## config.mk

```make
export PLATFORM = asap7
export DESIGN_NAME = addsub_seq_unit_flat
export DESIGN_NICKNAME = d
export VERILOG_FILES = /design/src/rtl/addsub_pkg.sv /design/src/rtl/addsub_seq_unit_if.sv /design/src/rtl/addsub_chunk.sv /design/src/rtl/addsub_seq_unit.sv /design/src/flat_wrapper.sv
export SDC_FILE = /design/constraint.sdc
export NUM_CORES = 1
export LEC_CHECK = 0
export BUFFER_PORTS_ARGS = -buffer_cell BUFx2_ASAP7_75t_R
export CELL_PAD_IN_SITES_DETAIL_PLACEMENT = 0
export CELL_PAD_IN_SITES_GLOBAL_PLACEMENT = 1
export CORE_MARGIN = 1
export CORE_UTILIZATION = 40
export CORNER = TC
export CTS_CLUSTER_SIZE = 25
export DETAILED_ROUTE_END_ITERATION = 7
export HOLD_SLACK_MARGIN = 6.0
export PLACE_DENSITY = 0.75
export SKIP_CTS_REPAIR_TIMING = 1
export SYNTH_ARGS = -nofsm -noshare
export SYNTH_HDL_FRONTEND = slang
export SYNTH_HIERARCHICAL = 1
export SYNTH_MINIMUM_KEEP_SIZE = 0
export SYNTH_SLANG_ARGS = --single-unit
```

## constraint.sdc

```tcl
# times in ps, capacitances in fF
create_clock -name clk -period 670 [get_ports clk]
set_input_delay 134 -clock clk [delete_from_list [all_inputs] [get_ports clk]]
set_output_delay 134 -clock clk [all_outputs]
set_load 2 [all_outputs]
```

## src/rtl/addsub_pkg.sv

```systemverilog
// Shared state encoding and operation-mode constants for the sequential add/subtract unit.
package addsub_pkg;

  typedef enum logic [1:0] {
    IDLE = 2'd0,
    RUN  = 2'd1,
    DONE = 2'd2
  } state_e;

  localparam logic MODE_SUB = 1'b0;
  localparam logic MODE_ADD = 1'b1;

endpackage

```

## src/rtl/addsub_seq_unit_if.sv

```systemverilog
// Request/result bundle between the register-file read side and the add/subtract unit.
interface addsub_seq_unit_if #(
  parameter int WIDTH = 32
);

  logic             start;
  logic             mode;
  logic [WIDTH-1:0] acc_data;
  logic [WIDTH-1:0] rd_data;
  logic             busy;
  logic             done;
  logic [WIDTH-1:0] sub_out;
  logic             bi_sub;
  logic             zero;
  logic             ovf;

  modport master (
    output start, mode, acc_data, rd_data,
    input  busy, done, sub_out, bi_sub, zero, ovf
  );

  modport slave (
    input  start, mode, acc_data, rd_data,
    output busy, done, sub_out, bi_sub, zero, ovf
  );

endinterface

```

## src/rtl/addsub_chunk.sv

```systemverilog
// One CHUNK-wide slice of the adder; the same instance is reused on every RUN cycle.
module addsub_chunk #(
  parameter int CHUNK = 8
) (
  input  logic [CHUNK-1:0] a_i,
  input  logic [CHUNK-1:0] b_i,
  input  logic             cin_i,
  input  logic             invB_i,
  output logic [CHUNK-1:0] sum_o,
  output logic             cout_o
);

  logic [CHUNK-1:0] bEff;

  // Subtraction is a + ~b + 1, with the +1 arriving as the first slice's carry-in.
  assign bEff = b_i ^ {CHUNK{invB_i}};
  assign {cout_o, sum_o} = {1'b0, a_i} + {1'b0, bEff} + {{CHUNK{1'b0}}, cin_i};

endmodule

```

## src/rtl/addsub_seq_unit.sv

```systemverilog
// Multi-cycle add/subtract: one CHUNK slice per clock with carry/borrow rippled across cycles,
// start/done handshake, and carry/zero/overflow flags captured on completion.
module addsub_seq_unit #(
  parameter int WIDTH = 32,
  parameter int CHUNK = 8
) (
  input  logic             clk,
  input  logic             rst,
  addsub_seq_unit_if.slave bus
);

  import addsub_pkg::*;

  localparam int NCHUNK = WIDTH / CHUNK;
  localparam int IDXW   = (NCHUNK > 1) ? $clog2(NCHUNK) : 1;
  localparam logic [IDXW-1:0] LAST_IDX = IDXW'(NCHUNK - 1);

  if (CHUNK < 1 || (WIDTH % CHUNK) != 0) begin : gBadParams
    $error("addsub_seq_unit: WIDTH must be a positive multiple of CHUNK");
  end

  state_e           state_q, state_d;
  logic [WIDTH-1:0] accOp_q, accOp_d;
  logic [WIDTH-1:0] rdOp_q, rdOp_d;
  logic [WIDTH-1:0] result_q, result_d;
  logic [IDXW-1:0]  idx_q, idx_d;
  logic             mode_q, mode_d;
  logic             carry_q, carry_d;
  logic             biSub_q, biSub_d;
  logic             zero_q, zero_d;
  logic             ovf_q, ovf_d;

  logic [CHUNK-1:0] aChunk, bChunk, sumChunk;
  logic             chunkCout;
  logic             bMsb;
  logic [WIDTH-1:0] resultNext;

  always_comb begin
    aChunk = '0;
    bChunk = '0;
    for (int k = 0; k < NCHUNK; k++) begin
      if (idx_q == IDXW'(k)) begin
        aChunk = accOp_q[k*CHUNK +: CHUNK];
        bChunk = rdOp_q[k*CHUNK +: CHUNK];
      end
    end
  end

  addsub_chunk #(.CHUNK(CHUNK)) uChunk (
    .a_i    (aChunk),
    .b_i    (bChunk),
    .cin_i  (carry_q),
    .invB_i (mode_q == MODE_SUB),
    .sum_o  (sumChunk),
    .cout_o (chunkCout)
  );

  // Sign bit of the effective second operand, needed for overflow on the top slice.
  assign bMsb = bChunk[CHUNK-1] ^ (mode_q == MODE_SUB);

  always_comb begin
    state_d    = state_q;
    accOp_d    = accOp_q;
    rdOp_d     = rdOp_q;
    result_d   = result_q;
    idx_d      = idx_q;
    mode_d     = mode_q;
    carry_d    = carry_q;
    biSub_d    = biSub_q;
    zero_d     = zero_q;
    ovf_d      = ovf_q;
    resultNext = result_q;

    for (int k = 0; k < NCHUNK; k++) begin
      if (idx_q == IDXW'(k)) begin
        resultNext[k*CHUNK +: CHUNK] = sumChunk;
      end
    end

    case (state_q)
      RUN: begin
        result_d = resultNext;
        carry_d  = chunkCout;
        if (idx_q == LAST_IDX) begin
          idx_d   = '0;
          state_d = DONE;
          biSub_d = (mode_q == MODE_ADD) ? chunkCout : ~chunkCout;
          zero_d  = (resultNext == '0);
          ovf_d   = (aChunk[CHUNK-1] == bMsb) && (sumChunk[CHUNK-1] != aChunk[CHUNK-1]);
        end else begin
          idx_d = idx_q + IDXW'(1);
        end
      end
      // IDLE and DONE both accept a new request; DONE otherwise falls back to IDLE.
      default: begin
        if (bus.start) begin
          accOp_d = bus.acc_data;
          rdOp_d  = bus.rd_data;
          mode_d  = bus.mode;
          idx_d   = '0;
          carry_d = (bus.mode == MODE_SUB);
          state_d = RUN;
        end else begin
          state_d = IDLE;
        end
      end
    endcase
  end

  always_ff @(posedge clk or posedge rst) begin
    if (rst) begin
      state_q  <= IDLE;
      accOp_q  <= '0;
      rdOp_q   <= '0;
      result_q <= '0;
      idx_q    <= '0;
      mode_q   <= 1'b0;
      carry_q  <= 1'b0;
      biSub_q  <= 1'b0;
      zero_q   <= 1'b0;
      ovf_q    <= 1'b0;
    end else begin
      state_q  <= state_d;
      accOp_q  <= accOp_d;
      rdOp_q   <= rdOp_d;
      result_q <= result_d;
      idx_q    <= idx_d;
      mode_q   <= mode_d;
      carry_q  <= carry_d;
      biSub_q  <= biSub_d;
      zero_q   <= zero_d;
      ovf_q    <= ovf_d;
    end
  end

  assign bus.busy    = (state_q == RUN);
  assign bus.done    = (state_q == DONE);
  assign bus.sub_out = result_q;
  assign bus.bi_sub  = biSub_q;
  assign bus.zero    = zero_q;
  assign bus.ovf     = ovf_q;

endmodule

```

## src/flat_wrapper.sv

```systemverilog
// flat-port wrapper written by rule: the top's interface ports become plain ports
module addsub_seq_unit_flat import addsub_pkg::*;
#(
  parameter int WIDTH = 32,
  parameter int CHUNK = 8
)
  (clk, rst, bus_start, bus_mode, bus_acc_data, bus_rd_data, bus_busy, bus_done, bus_sub_out, bus_bi_sub, bus_zero, bus_ovf);
  addsub_seq_unit_if #(.WIDTH(WIDTH)) bus_i ();
  input  logic clk;
  input  logic rst;
  input wire logic [$bits(bus_i.start)-1:0] bus_start;
  input wire logic [$bits(bus_i.mode)-1:0] bus_mode;
  input wire logic [$bits(bus_i.acc_data)-1:0] bus_acc_data;
  input wire logic [$bits(bus_i.rd_data)-1:0] bus_rd_data;
  output wire logic [$bits(bus_i.busy)-1:0] bus_busy;
  output wire logic [$bits(bus_i.done)-1:0] bus_done;
  output wire logic [$bits(bus_i.sub_out)-1:0] bus_sub_out;
  output wire logic [$bits(bus_i.bi_sub)-1:0] bus_bi_sub;
  output wire logic [$bits(bus_i.zero)-1:0] bus_zero;
  output wire logic [$bits(bus_i.ovf)-1:0] bus_ovf;
  assign bus_i.start = bus_start;
  assign bus_i.mode = bus_mode;
  assign bus_i.acc_data = bus_acc_data;
  assign bus_i.rd_data = bus_rd_data;
  assign bus_busy = bus_i.busy;
  assign bus_done = bus_i.done;
  assign bus_sub_out = bus_i.sub_out;
  assign bus_bi_sub = bus_i.bi_sub;
  assign bus_zero = bus_i.zero;
  assign bus_ovf = bus_i.ovf;
  addsub_seq_unit #(.WIDTH(WIDTH), .CHUNK(CHUNK)) u_core (.clk(clk), .rst(rst), .bus(bus_i));
endmodule
```

======== Word-level counts from Yosys, hierarchy flattened ========
Cells that the tools add are included.
operators by class
  add/sub/neg operators ................... 3
  equality and inequality tests ........... 8
  reduce and logical (&&, ||, !) cells .... 6
  bitwise logic cells ..................... 6
  muxes and demuxes ....................... 21
operator list
  cell                                                             number
  8-bit two-way mux                                                12
  32-bit logical NOT                                               1
  2-bit two-way mux                                                5
  8-bit by 8-bit adder with 9-bit output                           1
  9-bit by 1-bit adder with 9-bit output                           1
  8-bit XOR                                                        1
  2-bit == test, second input constant                             3
  2-bit by 1-bit == test with 1-bit output, second input constant  2
  1-bit two-way mux                                                4
  1-bit NOT                                                        4
  2-bit AND reduction                                              2
  2-bit by 1-bit adder with 2-bit output, second input constant    1
  2-bit logical NOT                                                1
  2-bit by 1-bit != test with 1-bit output, second input constant  1
  2-bit nonzero test                                               1
  1-bit == test                                                    1
  1-bit logical AND                                                1
  1-bit != test                                                    1
  1-bit XOR                                                        1
word-level totals
  output and inout bits ................... 37
  bits in registers ....................... 105
  input bits .............................. 68

======== Longest topological paths before layout ========
Gate-level depths: netlist (run 1).
  depth after elaboration ................. 10
  gate-level depth with buffers ........... 21
  gate-level depth less buffers ........... 17

======== Cells and area by module ========
Netlist (run 1), hierarchy kept.
modules (own cells, without submodules)
  module           cells an instance  area each (µm²)  instances
  addsub_seq_unit  568                80.525           1
  addsub_chunk     99                 11.095           1

======== Worst setup path before layout (run 1) ========
OpenSTA, ideal clock, no wires.
  path kind ............................... flip-flop to flip-flop
  from .................................... register u_core.idx_q[0]
  to ...................................... register u_core.zero_q, in the netlist u_core/bus.zero
  path buffers ............................ 4
  cell stages (with the launch flop) ...... 21
  data required time ...................... 649.0 ps
  data arrival time ....................... 636.9 ps
  path slack .............................. 12.1 ps
  cells stage by stage .................... DFFASRHQNx1 > BUFx12f > BUFx12f > BUFx3 > BUFx2 > OA211x2 > AO21x1 > XOR2x2 > FAx1 > INVx1 > FAx1 > AND2x2 > MAJx2 > NOR2x1 > AO221x1 > XNOR2x2 > OR4x1 > OA21x2 > OR5x1 > AOI211x1 > AO32x2
between the ends
  word-level cells in the longest chain between the ends .. 10
  elaborated cells on any way between the ends .. 21
RTL lines
  what                                      RTL line                RTL
  start: declaration                        addsub_seq_unit.sv:26   logic [IDXW-1:0] idx_q, idx_d;
  start signal: assignment                  addsub_seq_unit.sv:127  idx_q <= idx_d;
  2-bit logical NOT                         addsub_seq_unit.sv:42   if (idx_q == IDXW'(k)) begin
  8-bit two-way mux (3 in a row)            addsub_seq_unit.sv:42
  8-bit two-way mux *                       addsub_seq_unit.sv:42
  via u_core.bChunk[0]                      addsub_seq_unit.sv:33   logic [CHUNK-1:0] aChunk, bChunk, sumChunk;
  8-bit XOR *                               addsub_chunk.sv:16      assign bEff = b_i ^ {CHUNK{invB_i}};
  8-bit by 8-bit adder with 9-bit output *  addsub_chunk.sv:17      assign {cout_o, sum_o} = {1'b0, a_i} + {1'b0, bEff} + {{CHUNK{1'b0}}, cin_i};
  9-bit by 1-bit adder with 9-bit output *  addsub_chunk.sv:17
  via u_core.sumChunk[6]                    addsub_seq_unit.sv:33
  8-bit two-way mux                         addsub_seq_unit.sv:75   if (idx_q == IDXW'(k)) begin
  32-bit logical NOT *                      addsub_seq_unit.sv:88   zero_d = (resultNext == '0);
  end signal: assignment                    addsub_seq_unit.sv:131  zero_q <= zero_d;
  end: declaration                          addsub_seq_unit.sv:30   logic zero_q, zero_d;
The timed path passes the listed nets; every way through them passes the cells marked *.
A chain may end at the register's enable or synchronous reset.

======== Final worst setup path (run 1) ========
Ends and elaborated chain as after synthesis.

==> out/results.ini, run 1 <==
[outcome]
status=completed

[critical_path]
critPathSlowestCell=DFFASRHQNx1
ff2ff_setup_slack_ps=41
cp-end-kind=flop
worst_path_most_repeated_cell=FAx1
worstPathArrival_ps=684
crit_chain=BUFx6f -> NAND2x1 -> OA211x2 -> AO21x1 -> XOR2x2 -> FAx1 -> INVx1 -> FAx1 -> AND2x2 -> MAJx2 -> NOR2x1 -> AO221x1 -> XNOR2x2 -> OR4x1 -> OA21x2 -> OR5x1 -> AOI211x1 -> AO32x2
crit_buf_inv=2
crit_family=compound AO/OA/AOI/OAI gates
cp_slowest_stage_delay_ps=68
crit_fanout=26
required_ps=724
worst_setup_path_start_kind=flop
path_class=reg -> reg

[clocking]
cts_buffer_depth=2
numCtsBuffers=9
root_buffer=BUFx4
clkTransAtPathRegs_ps=35
clock_latency_ps=70
h-tree-depth=3
cts_tree=done
clkSinkCount=105

[detailed_routing]
finalWirelength_mm=1.97
drt_iter0_markers=183
ant_nets=0
firstDrtPassIters=3
drc=0
vias=6584
wl_per_cell_um=2.04
post_drt_via_cell_ratio=6.81

[placed_design]
pre_cts_slack_ps=44.4
hpwlAfterDp_mm=1.46
place.gp.congestion=0.553
port_buffers=104

[synthesis]
synthesis.area_sq_um=91.6
ys_seq_area_frac=0.434
synthArstFlopShare=1.00
synthCells=667
yosysWarnings=34
yosysUniqueCellTypes=38
syn_area_per_cell_sq_um=0.137
ys_ff_latch=105
ys.flop_type=DFFASRHQNx1

[floorplanning]
io_pins=105
die_width_um=17.1
initial_core_util=0.410
die_height_um=17.1
rows=55
core-area_sq_um=224
dieArea_sq_um=294

[global_route]
track_usage=0.0803
grt_use_m2=0.201
grt_max_degree=86
busiest_layer=M2
m3_usage=0.150
globalRouteOverflowTotal=0
grt_pass1_vias=6070
grt_first_pass_wirelength_mm=3.12
grtUsagem4=0.0215

[timing]
max_freq_mhz=1590
hold_viol=0
relSlewSlack=0.255
tightest_slew_ps=238
setup_viol=0
fin_crit_sh=0.940
rsz0062_at_grt=false
totalNegativeSetupSlack_ps=0
layout_setup_ws_ps=40.5
fin_skew_ps=7.28
period_needed_ps=629
drv_slew=0

[cells_and_area]
seq_area_sq_um=39.8
diodes=0
fin_nets=922
multiInputGateArea_sq_um=44.2
syn_to_final_growth_pct=15.5
fillers=1232
drive_above_1_share=0.354

[min_path]
hp-class=reg -> reg

[flow_run]
drv_cap=0

[placed cells by master (no fill, tap or decap), types with 2 or more instances in the layout]
cell type      n
BUFx2        105
DFFASRHQNx1  105
TIEHIx1      105
NAND2x1       91
OA21x2        80
AO21x1        77
INVx1         75
AND3x1        24
OA211x2       23
AND2x2        20
NOR2x1        19
OAI21x1       18
XNOR2x2       16
OR2x2         16
OR3x1         10
BUFx4          9
BUFx3          8
AO221x1        7
INVx5          4
OR5x1          4
AND4x1         4
XOR2x2         4
MAJx2          4
AO32x1         3
BUFx6f         3
XNOR2x1        3
NOR3x1         2
AOI211x1       2
OA22x2         2
FAx1           2
[per-layer routing]
| layer | vias up | routed length, um | part of all wire |
|---|---|---|---|
| M1 | 2471 | - | - |
| M2 | 3676 | 838 | 0.43 |
| M3 | 389 | 920 | 0.47 |
| M4 | 48 | 159 | 0.081 |
| M5 | 0 | 51 | 0.026 |
| M6 | 0 | 0 | 0 |
| M7 | - | 0 | 0 |
[Yosys cell counts (2+ instances only)]
| library cell | instances | area share |
|---|---|---|
| AO21x1 | 77 | 0.074 |
| BUFx6f | 3 | 0.0048 |
| AND3x1 | 24 | 0.023 |
| AND4x1 | 4 | 0.0045 |
| NOR3x1 | 2 | 0.0035 |
| NOR2x1 | 19 | 0.018 |
| AOI211x1 | 2 | 0.0038 |
| XNOR2x1 | 3 | 0.0057 |
| DFFASRHQNx1 | 105 | 0.43 |
| FAx1 | 2 | 0.0045 |
| MAJx2 | 4 | 0.0057 |
| OR3x1 | 10 | 0.0095 |
| BUFx3 | 12 | 0.011 |
| OR2x2 | 16 | 0.015 |
| AO221x1 | 7 | 0.011 |
| AND2x2 | 20 | 0.019 |
| XOR2x2 | 4 | 0.0070 |
| OA22x2 | 2 | 0.0032 |
| OA211x2 | 23 | 0.029 |
| OA21x2 | 80 | 0.089 |
| BUFx2 | 28 | 0.022 |
| INVx1 | 76 | 0.036 |
| NAND2x1 | 91 | 0.087 |
| OR5x1 | 4 | 0.0051 |
| AO32x1 | 3 | 0.0038 |
| XNOR2x2 | 16 | 0.028 |
| BUFx12f | 2 | 0.0057 |
| OAI21x1 | 18 | 0.023 |
[metrics by stage]
step / util / instance area (sq um) / std cells / hold slack [ps]
floorplan: - / 96.2 / 771 / 67.6
detailed placement: 0.465 / 104 / 951 / 70.3
CTS: 0.473 / 106 / 967 / 68.3
finish: 0.473 / 106 / 967 / 68.3
global placement: 0.465 / 104 / 951 / 70.0
global route: 0.473 / 106 / 967 / 70.7
[area by class of cell]
cell class | count | area share
repair buffers | 115 | 0.0824
well taps | 110 | 0.0303
inverters | 78 | 0.0332
multi-input cells | 438 | 0.418
clock buffers | 11 | 0.0113
tie cells | 105 | 0.0434
clock inverters | 5 | 0.00537
flip-flops and latches | 105 | 0.376
[flip-flops by register name, summed over array words and instances (netlist names)]
register / count
u_core/bus.bi_sub: 1
u_core/accOp_q: 32
u_core/idx_q: 2
u_core/mode_q: 1
u_core/state_q: 2
u_core/bus.ovf: 1
u_core/bus.zero: 1
u_core/rdOp_q: 32
u_core/carry_q: 1
u_core/bus.sub_out: 32
[cells by family after synthesis]
group                      Yosys count  share of synthesized area
buffers and inverters              123                     0.0823
adders and majority gates            6                     0.0102
DFF                                105                      0.434
AOI/OAI and AO/OA                  216                      0.243
and+or+nand+nor                    193                      0.189
xor gates and xnor gates            23                     0.0407
other                                1                   0.000477
[worst reg2reg max path, stage delays in order, from the launching register on]
cell         delay (ps)
DFFASRHQNx1          68
BUFx6f               35
NAND2x1              16
OA211x2              36
AO21x1               25
XOR2x2               36
FAx1                 31
INVx1                24
FAx1                 32
AND2x2               31
MAJx2                28
NOR2x1               14
AO221x1              32
XNOR2x2              49
OR4x1                43
OA21x2               19
OR5x1                49
AOI211x1             18
AO32x2               31
[path summary, 6_finish.rpt]
path,start,endpoint,depth (start not counted)
min reg2reg,u_core/rdOp_q[12],u_core/rdOp_q[12],2
min in group asynchronous,rst,u_core/rdOp_q[8],2
min,u_core/rdOp_q[12],u_core/rdOp_q[12],2
max,u_core/idx_q[0],u_core/bus.zero,18
max reg2reg,u_core/idx_q[0],u_core/bus.zero,18
max in group asynchronous,rst,u_core/bus.sub_out[25],3
Power of run 1 is left out: the tool's default activity adds up to more than one toggle a clock period on the data nets, which glitch-free logic cannot reach.
==> run 2: changes to the inputs <==
--- a/config.mk
+++ b/config.mk
@@ -5,16 +5,17 @@
 export SDC_FILE = /design/constraint.sdc
 export NUM_CORES = 1
 export LEC_CHECK = 0
-export BUFFER_PORTS_ARGS = -buffer_cell BUFx2_ASAP7_75t_R
-export CELL_PAD_IN_SITES_DETAIL_PLACEMENT = 0
-export CELL_PAD_IN_SITES_GLOBAL_PLACEMENT = 1
+export CAP_MARGIN = 20
+export CELL_PAD_IN_SITES_DETAIL_PLACEMENT = 1
+export CELL_PAD_IN_SITES_GLOBAL_PLACEMENT = 2
 export CORE_MARGIN = 1
-export CORE_UTILIZATION = 40
+export CORE_UTILIZATION = 38
 export CORNER = TC
 export CTS_CLUSTER_SIZE = 25
 export DETAILED_ROUTE_END_ITERATION = 7
+export DONT_BUFFER_PORTS = 1
 export HOLD_SLACK_MARGIN = 6.0
-export PLACE_DENSITY = 0.75
+export PLACE_DENSITY = 0.77
 export SKIP_CTS_REPAIR_TIMING = 1
 export SYNTH_ARGS = -nofsm -noshare
 export SYNTH_HDL_FRONTEND = slang
==> out/results.ini, run 2 (synthesis results as in run 1) <==
[global_route]
grt_first_pass_wirelength_mm=3.25  ; was 3.12 mm
globalRouteOverflowTotal=0  ; unchanged
grt_pass1_vias=5859  ; was 6,070
grt_max_degree=114  ; was 86
track_usage=0.0837  ; was 0.0803

[clocking]
clkTransAtPathRegs_ps=36  ; was 35 ps
clock_latency_ps=71  ; was 70 ps
cts_buffer_depth=2  ; unchanged
clkSinkCount=105  ; unchanged
root_buffer=BUFx4  ; unchanged
numCtsBuffers=9  ; unchanged
h-tree-depth=3  ; unchanged
cts_tree=done  ; unchanged

[detailed_routing]
wl_per_cell_um=2.41  ; was 2.04 um
drt_iter0_markers=180  ; was 183
drc=0  ; unchanged
ant_nets=0  ; unchanged
vias=6106  ; was 6,584
post_drt_via_cell_ratio=7.05  ; was 6.81
finalWirelength_mm=2.09  ; was 1.97 mm
firstDrtPassIters=4  ; was 3

[critical_path]
worstPathArrival_ps=692  ; was 684 ps
path_class=reg -> reg  ; unchanged
r2r_cells=18  ; unchanged
cp-end-kind=flop  ; unchanged
timing.rr.end=u_core/bus.zero  ; unchanged
crit_fanout=47  ; was 26
reg2reg_from=u_core/idx_q[0]  ; unchanged
required_ps=721  ; was 724 ps
worst_setup_path_start_kind=flop  ; unchanged
ff2ff_setup_slack_ps=29  ; was 41 ps

[timing]
drv_slew=0  ; unchanged
hold_viol=0  ; unchanged
tightest_slew_ps=308  ; was 238 ps
fin_crit_sh=0.957  ; was 0.940
fin_skew_ps=6.60  ; was 7.28 ps
setup_viol=0  ; unchanged
relSlewSlack=0.0389  ; was 0.255
period_needed_ps=641  ; was 629 ps
rsz0062_at_grt=false  ; unchanged
max_freq_mhz=1560  ; was 1590 MHz
totalNegativeSetupSlack_ps=0  ; unchanged

[min_path]
worstHoldStart=bus_rd_data[11]  ; was u_core/rdOp_q[12]
hold_depth=1  ; was 2
hp-class=in -> reg  ; was reg -> reg
hold_path_end=u_core/rdOp_q[11]  ; was u_core/rdOp_q[12]

[floorplanning]
rows=57  ; was 55
io_pins=105  ; unchanged
dieArea_sq_um=307  ; was 294 sq um
core-area_sq_um=239  ; was 224 sq um
die_width_um=17.5  ; was 17.1 um
initial_core_util=0.384  ; was 0.410
die_height_um=17.5  ; was 17.1 um

[cells_and_area]
final_area_sq_um=98.9  ; was 106 sq um
fin_nets=817  ; was 922
drive_above_1_share=0.263  ; was 0.354
syn_to_final_growth_pct=7.92  ; was 15.5%
mostFrequentLayoutCells=DFFASRHQNx1, TIEHIx1, NAND2x1, OA21x2, AO21x1  ; was BUFx2, DFFASRHQNx1, TIEHIx1, NAND2x1, OA21x2
diodes=0  ; unchanged

[placed_design]
place.gp.congestion=0.582  ; was 0.553
hpwlAfterDp_mm=1.55  ; was 1.46 mm
port_buffers=0  ; was 104
post_dp_cell_area_sq_um=96.5  ; was 104 sq um

[outcome]
status=completed  ; unchanged

[flow_run]
drv_cap=0  ; unchanged

-- run 2: cell count changes in the layout (fill, tap and decap cells not counted) --
cell / change
BUFx6f: -2
INVx8: -1
CKINVDCx6p67: +3
INVx5: -1
BUFx2: -104
-- run 2: final cells by class --
type / instances / area, sq um
timing repair buffer: 10 / 1.05
tie: 105 / 4.59
fill: 1463 / 140
tap: 114 / 3.32
clock buffer: 10 / 0.991
multi-input combinational: 438 / 44.2
sequential: 105 / 39.8
clock inverter: 6 / 1.37
inverter: 78 / 3.51
-- run 2: metrics by stage --
stage / hold slack [ps] / setup slack, ps / cells / util
after floorplan: 67.6 / 12.1 / 771 / -
after global placement: 70.9 / 51.4 / 850 / 0.405
after detailed placement: 71.0 / 37.7 / 850 / 0.405
after CTS: 61.0 / 33.3 / 866 / 0.415
after global routing: 56.3 / 5.62 / 866 / 0.415
final: 61.9 / 28.5 / 866 / 0.415
-- run 2: critical path, stage by stage, from the launching register on --
cell	delay, ps
DFFASRHQNx1	64
BUFx10	37
INVx5	27
OAI21x1	19
AO21x1	24
XOR2x2	29
FAx1	41
INVx1	24
FAx1	41
AND2x2	32
MAJx2	24
NOR2x1	13
AO221x1	34
XNOR2x2	41
OR4x1	41
OA21x2	19
OR5x1	49
AOI211x1	16
AO32x2	30
-- run 2: worst max path at each step --
| stage | slack [ps] | to | startpoint |
|---|---|---|---|
| 2_1_floorplan | 12 | u_core/bus.zero | u_core/idx_q[0] |
| 3_3_place_gp | 51 | u_core/bus.zero | u_core/idx_q[0] |
| 3_5_place_dp | 38 | u_core/bus.zero | u_core/idx_q[0] |
| 4_1_cts | 33 | u_core/bus.zero | u_core/idx_q[0] |
| 5_1_grt | 6 | u_core/bus.zero | u_core/idx_q[0] |
| 6_report | 29 | u_core/bus.zero | u_core/idx_q[0] |
-- run 2: per-layer routing --
| metal | up-vias | track usage | wire (um) |
|---|---|---|---|
| M7 | - | 0 | 0 |
| M1 | 2260 | - | - |
| M5 | 0 | 0.0219 | 75 |
| M3 | 283 | 0.164 | 997 |
| M2 | 3510 | 0.190 | 834 |
| M6 | 0 | 0 | 0 |
| M4 | 53 | 0.0358 | 183 |
Power of run 2 is left out for the same reason.
==> run 3: changes to the inputs <==
--- a/config.mk
+++ b/config.mk
@@ -5,17 +5,19 @@
 export SDC_FILE = /design/constraint.sdc
 export NUM_CORES = 1
 export LEC_CHECK = 0
+export ABC_AREA = 1
 export CAP_MARGIN = 20
 export CELL_PAD_IN_SITES_DETAIL_PLACEMENT = 1
 export CELL_PAD_IN_SITES_GLOBAL_PLACEMENT = 2
 export CORE_MARGIN = 1
-export CORE_UTILIZATION = 38
+export CORE_UTILIZATION = 39
 export CORNER = TC
+export CTS_BUF_LIST = BUFx2_ASAP7_75t_R BUFx4_ASAP7_75t_R BUFx8_ASAP7_75t_R
 export CTS_CLUSTER_SIZE = 25
 export DETAILED_ROUTE_END_ITERATION = 7
 export DONT_BUFFER_PORTS = 1
 export HOLD_SLACK_MARGIN = 6.0
-export PLACE_DENSITY = 0.77
+export PLACE_DENSITY = 0.79
 export SKIP_CTS_REPAIR_TIMING = 1
 export SYNTH_ARGS = -nofsm -noshare
 export SYNTH_HDL_FRONTEND = slang
==> out/results.ini, run 3 <==
[min_path]
hold_path_end=u_core/rdOp_q[23]  ; was u_core/rdOp_q[11]
worstHoldStart=bus_rd_data[23]  ; was bus_rd_data[11]
hp-class=in -> reg  ; unchanged
hold_depth=1  ; unchanged

[clocking]
clkSinkCount=105  ; unchanged
numCtsBuffers=9  ; unchanged
clock_latency_ps=69  ; was 71 ps
clkTransAtPathRegs_ps=32  ; was 36 ps
h-tree-depth=3  ; unchanged
cts_tree=done  ; unchanged
cts_buffer_depth=2  ; unchanged
root_buffer=BUFx4  ; unchanged

[detailed_routing]
wl_per_cell_um=2.40  ; was 2.41 um
post_drt_via_cell_ratio=6.90  ; was 7.05
ant_nets=0  ; unchanged
drt_iter0_markers=128  ; was 180
firstDrtPassIters=2  ; was 4
vias=6175  ; was 6,106
finalWirelength_mm=2.15  ; was 2.09 mm
drc=0  ; unchanged

[global_route]
globalRouteOverflowTotal=0  ; unchanged
m3_usage=0.183  ; was 0.164
track_usage=0.0868  ; was 0.0837
grtUsagem4=0.0242  ; was 0.0358
grt_pass1_vias=6144  ; was 5,859
grt_max_degree=62  ; was 114
grt_use_m2=0.195  ; was 0.190
busiest_layer=M2  ; unchanged
grt_first_pass_wirelength_mm=3.33  ; was 3.25 mm

[synthesis]
yosysWarnings=34  ; unchanged
synth_area_leader_cell=DFFASRHQNx1  ; unchanged
netlist_top_cells_count=INVx1, AO21x1, DFFASRHQNx1  ; was DFFASRHQNx1, NAND2x1, OA21x2
yosysUniqueCellTypes=33  ; was 38
syn_area_per_cell_sq_um=0.134  ; was 0.137 sq um
synthCells=696  ; was 667
synth_area_leaders=DFFASRHQNx1, AO21x1, NOR2x1, AND3x1, INVx1  ; was DFFASRHQNx1, OA21x2, NAND2x1, AO21x1, INVx1
ys_seq_area_frac=0.426  ; was 0.434
synthArstFlopShare=1.00  ; unchanged
synth.most_common_cell=INVx1  ; was DFFASRHQNx1
ys_ff_latch=105  ; unchanged
synth_top_cell_area_share=0.426  ; was 0.434
synthesis.area_sq_um=93.4  ; was 91.6 sq um
ys.flop_type=DFFASRHQNx1  ; unchanged

[floorplanning]
initial_core_util=0.393  ; was 0.384
core-area_sq_um=238  ; was 239 sq um
io_pins=105  ; unchanged
die_height_um=17.5  ; about the same
rows=57  ; unchanged
dieArea_sq_um=305  ; was 307 sq um
die_width_um=17.5  ; about the same

[cells_and_area]
drive_above_1_share=0.113  ; was 0.263
post-route-util=0.421  ; was 0.415
syn_to_final_growth_pct=7.10  ; was 7.92%
final_area_sq_um=100  ; was 98.9 sq um
fillers=1489  ; was 1,463
layout_commonest_cell=INVx1
fin_nets=846  ; was 817
mostFrequentLayoutCells=INVx1, AO21x1, DFFASRHQNx1, TIEHIx1, NOR2x1  ; was DFFASRHQNx1, TIEHIx1, NAND2x1, OA21x2, AO21x1
diodes=0  ; unchanged

[timing]
totalNegativeSetupSlack_ps=0  ; unchanged
fin_crit_sh=0.861  ; was 0.957
period_needed_ps=577  ; was 641 ps
max_freq_mhz=1730  ; was 1560 MHz
tightest_slew_ps=227  ; was 308 ps
whs_ps=63.3  ; was 61.9 ps
fin_skew_ps=5.49  ; was 6.60 ps
setup_viol=0  ; unchanged
relSlewSlack=0.291  ; was 0.0389
rsz0062_at_grt=false  ; unchanged
drv_slew=0  ; unchanged
hold_viol=0  ; unchanged

[critical_path]
worstPathArrival_ps=628  ; was 692 ps
required_ps=721  ; about the same
path_class=reg -> reg  ; unchanged
r2r_cells=16  ; was 18
crit_fanout=12  ; was 47
worst_setup_path_start_kind=flop  ; unchanged
ff2ff_setup_slack_ps=93  ; was 29 ps
cp-end-kind=flop  ; unchanged
crit_path_start=u_core/idx_q[0]  ; unchanged
reg2reg_from=u_core/idx_q[0]  ; unchanged
timing.rr.end=u_core/bus.zero  ; unchanged

[flow_run]
drv_cap=0  ; unchanged

[outcome]
status=completed  ; unchanged

[placed_design]
place.gp.congestion=0.550  ; was 0.582
post_dp_cell_area_sq_um=98.0  ; was 96.5 sq um
hpwlAfterDp_mm=1.63  ; was 1.55 mm
port_buffers=0  ; unchanged

## run 3: layer usage
layer	part of all wire	wire, um	up-vias
M1	-	-	2283
M7	0	0	-
M6	0	0	0
M4	0.067	145	67
M2	0.40	859	3540
M3	0.50	1080	283
M5	0.032	69	2
## run 3: worst max-delay path, stage by stage (launching register included)
cell and delay [ps]:
DFFASRHQNx1 98, NOR2x1 63, INVx2 36, OA22x2 37
XOR2x2 28, FAx1 21, INVx1 24, FAx1 46
INVx1 33, AO21x1 29, XOR2x2 36, OR2x2 28
AOI21x1 19, OAI21x1 20, NOR2x1 16, NAND2x1 11
OAI21x1 12
## run 3: worst max-delay path by stage
stage / endpoint / slack (ps) / cells past startpoint
floorplan: u_core/bus.zero / 121 / 22
global placement: u_core/bus.zero / 105 / 16
detailed placement: u_core/bus.zero / 95 / 16
CTS: u_core/bus.zero / 93 / 16
global route: u_core/bus.zero / 68 / 16
finish: u_core/bus.zero / 93 / 16
## run 3: cell families after synthesis
kind of cell / count (synthesis) / synth area share
simple gates: 203 / 0.208
buf+inv: 163 / 0.100
compound gates: 199 / 0.221
flops: 105 / 0.426
xor+xnor: 23 / 0.0401
other cells: 1 / 0.000468
fa+ha+maj: 2 / 0.00437
## run 3: cell type report
cell class / count / area (sq um) / area share
Multi-Input combinational cell: 427 / 44.2 / 0.442
Clock inverter: 6 / 1.01 / 0.0101
Clock buffer: 10 / 1.09 / 0.0109
Timing Repair Buffer: 6 / 0.525 / 0.00525
Tap cell: 114 / 3.32 / 0.0332
Sequential cell: 105 / 39.8 / 0.398
Tie cell: 105 / 4.59 / 0.0459
Inverter: 122 / 5.48 / 0.0548
## run 3: metrics by stage
stage,cells,worst slack [ps]
3_3_place_gp,879,105
2_1_floorplan,800,121
4_1_cts,895,92.9
5_1_grt,895,68.4
6_report,895,93.2
3_5_place_dp,879,95.2
Power of run 3 is left out for the same reason.
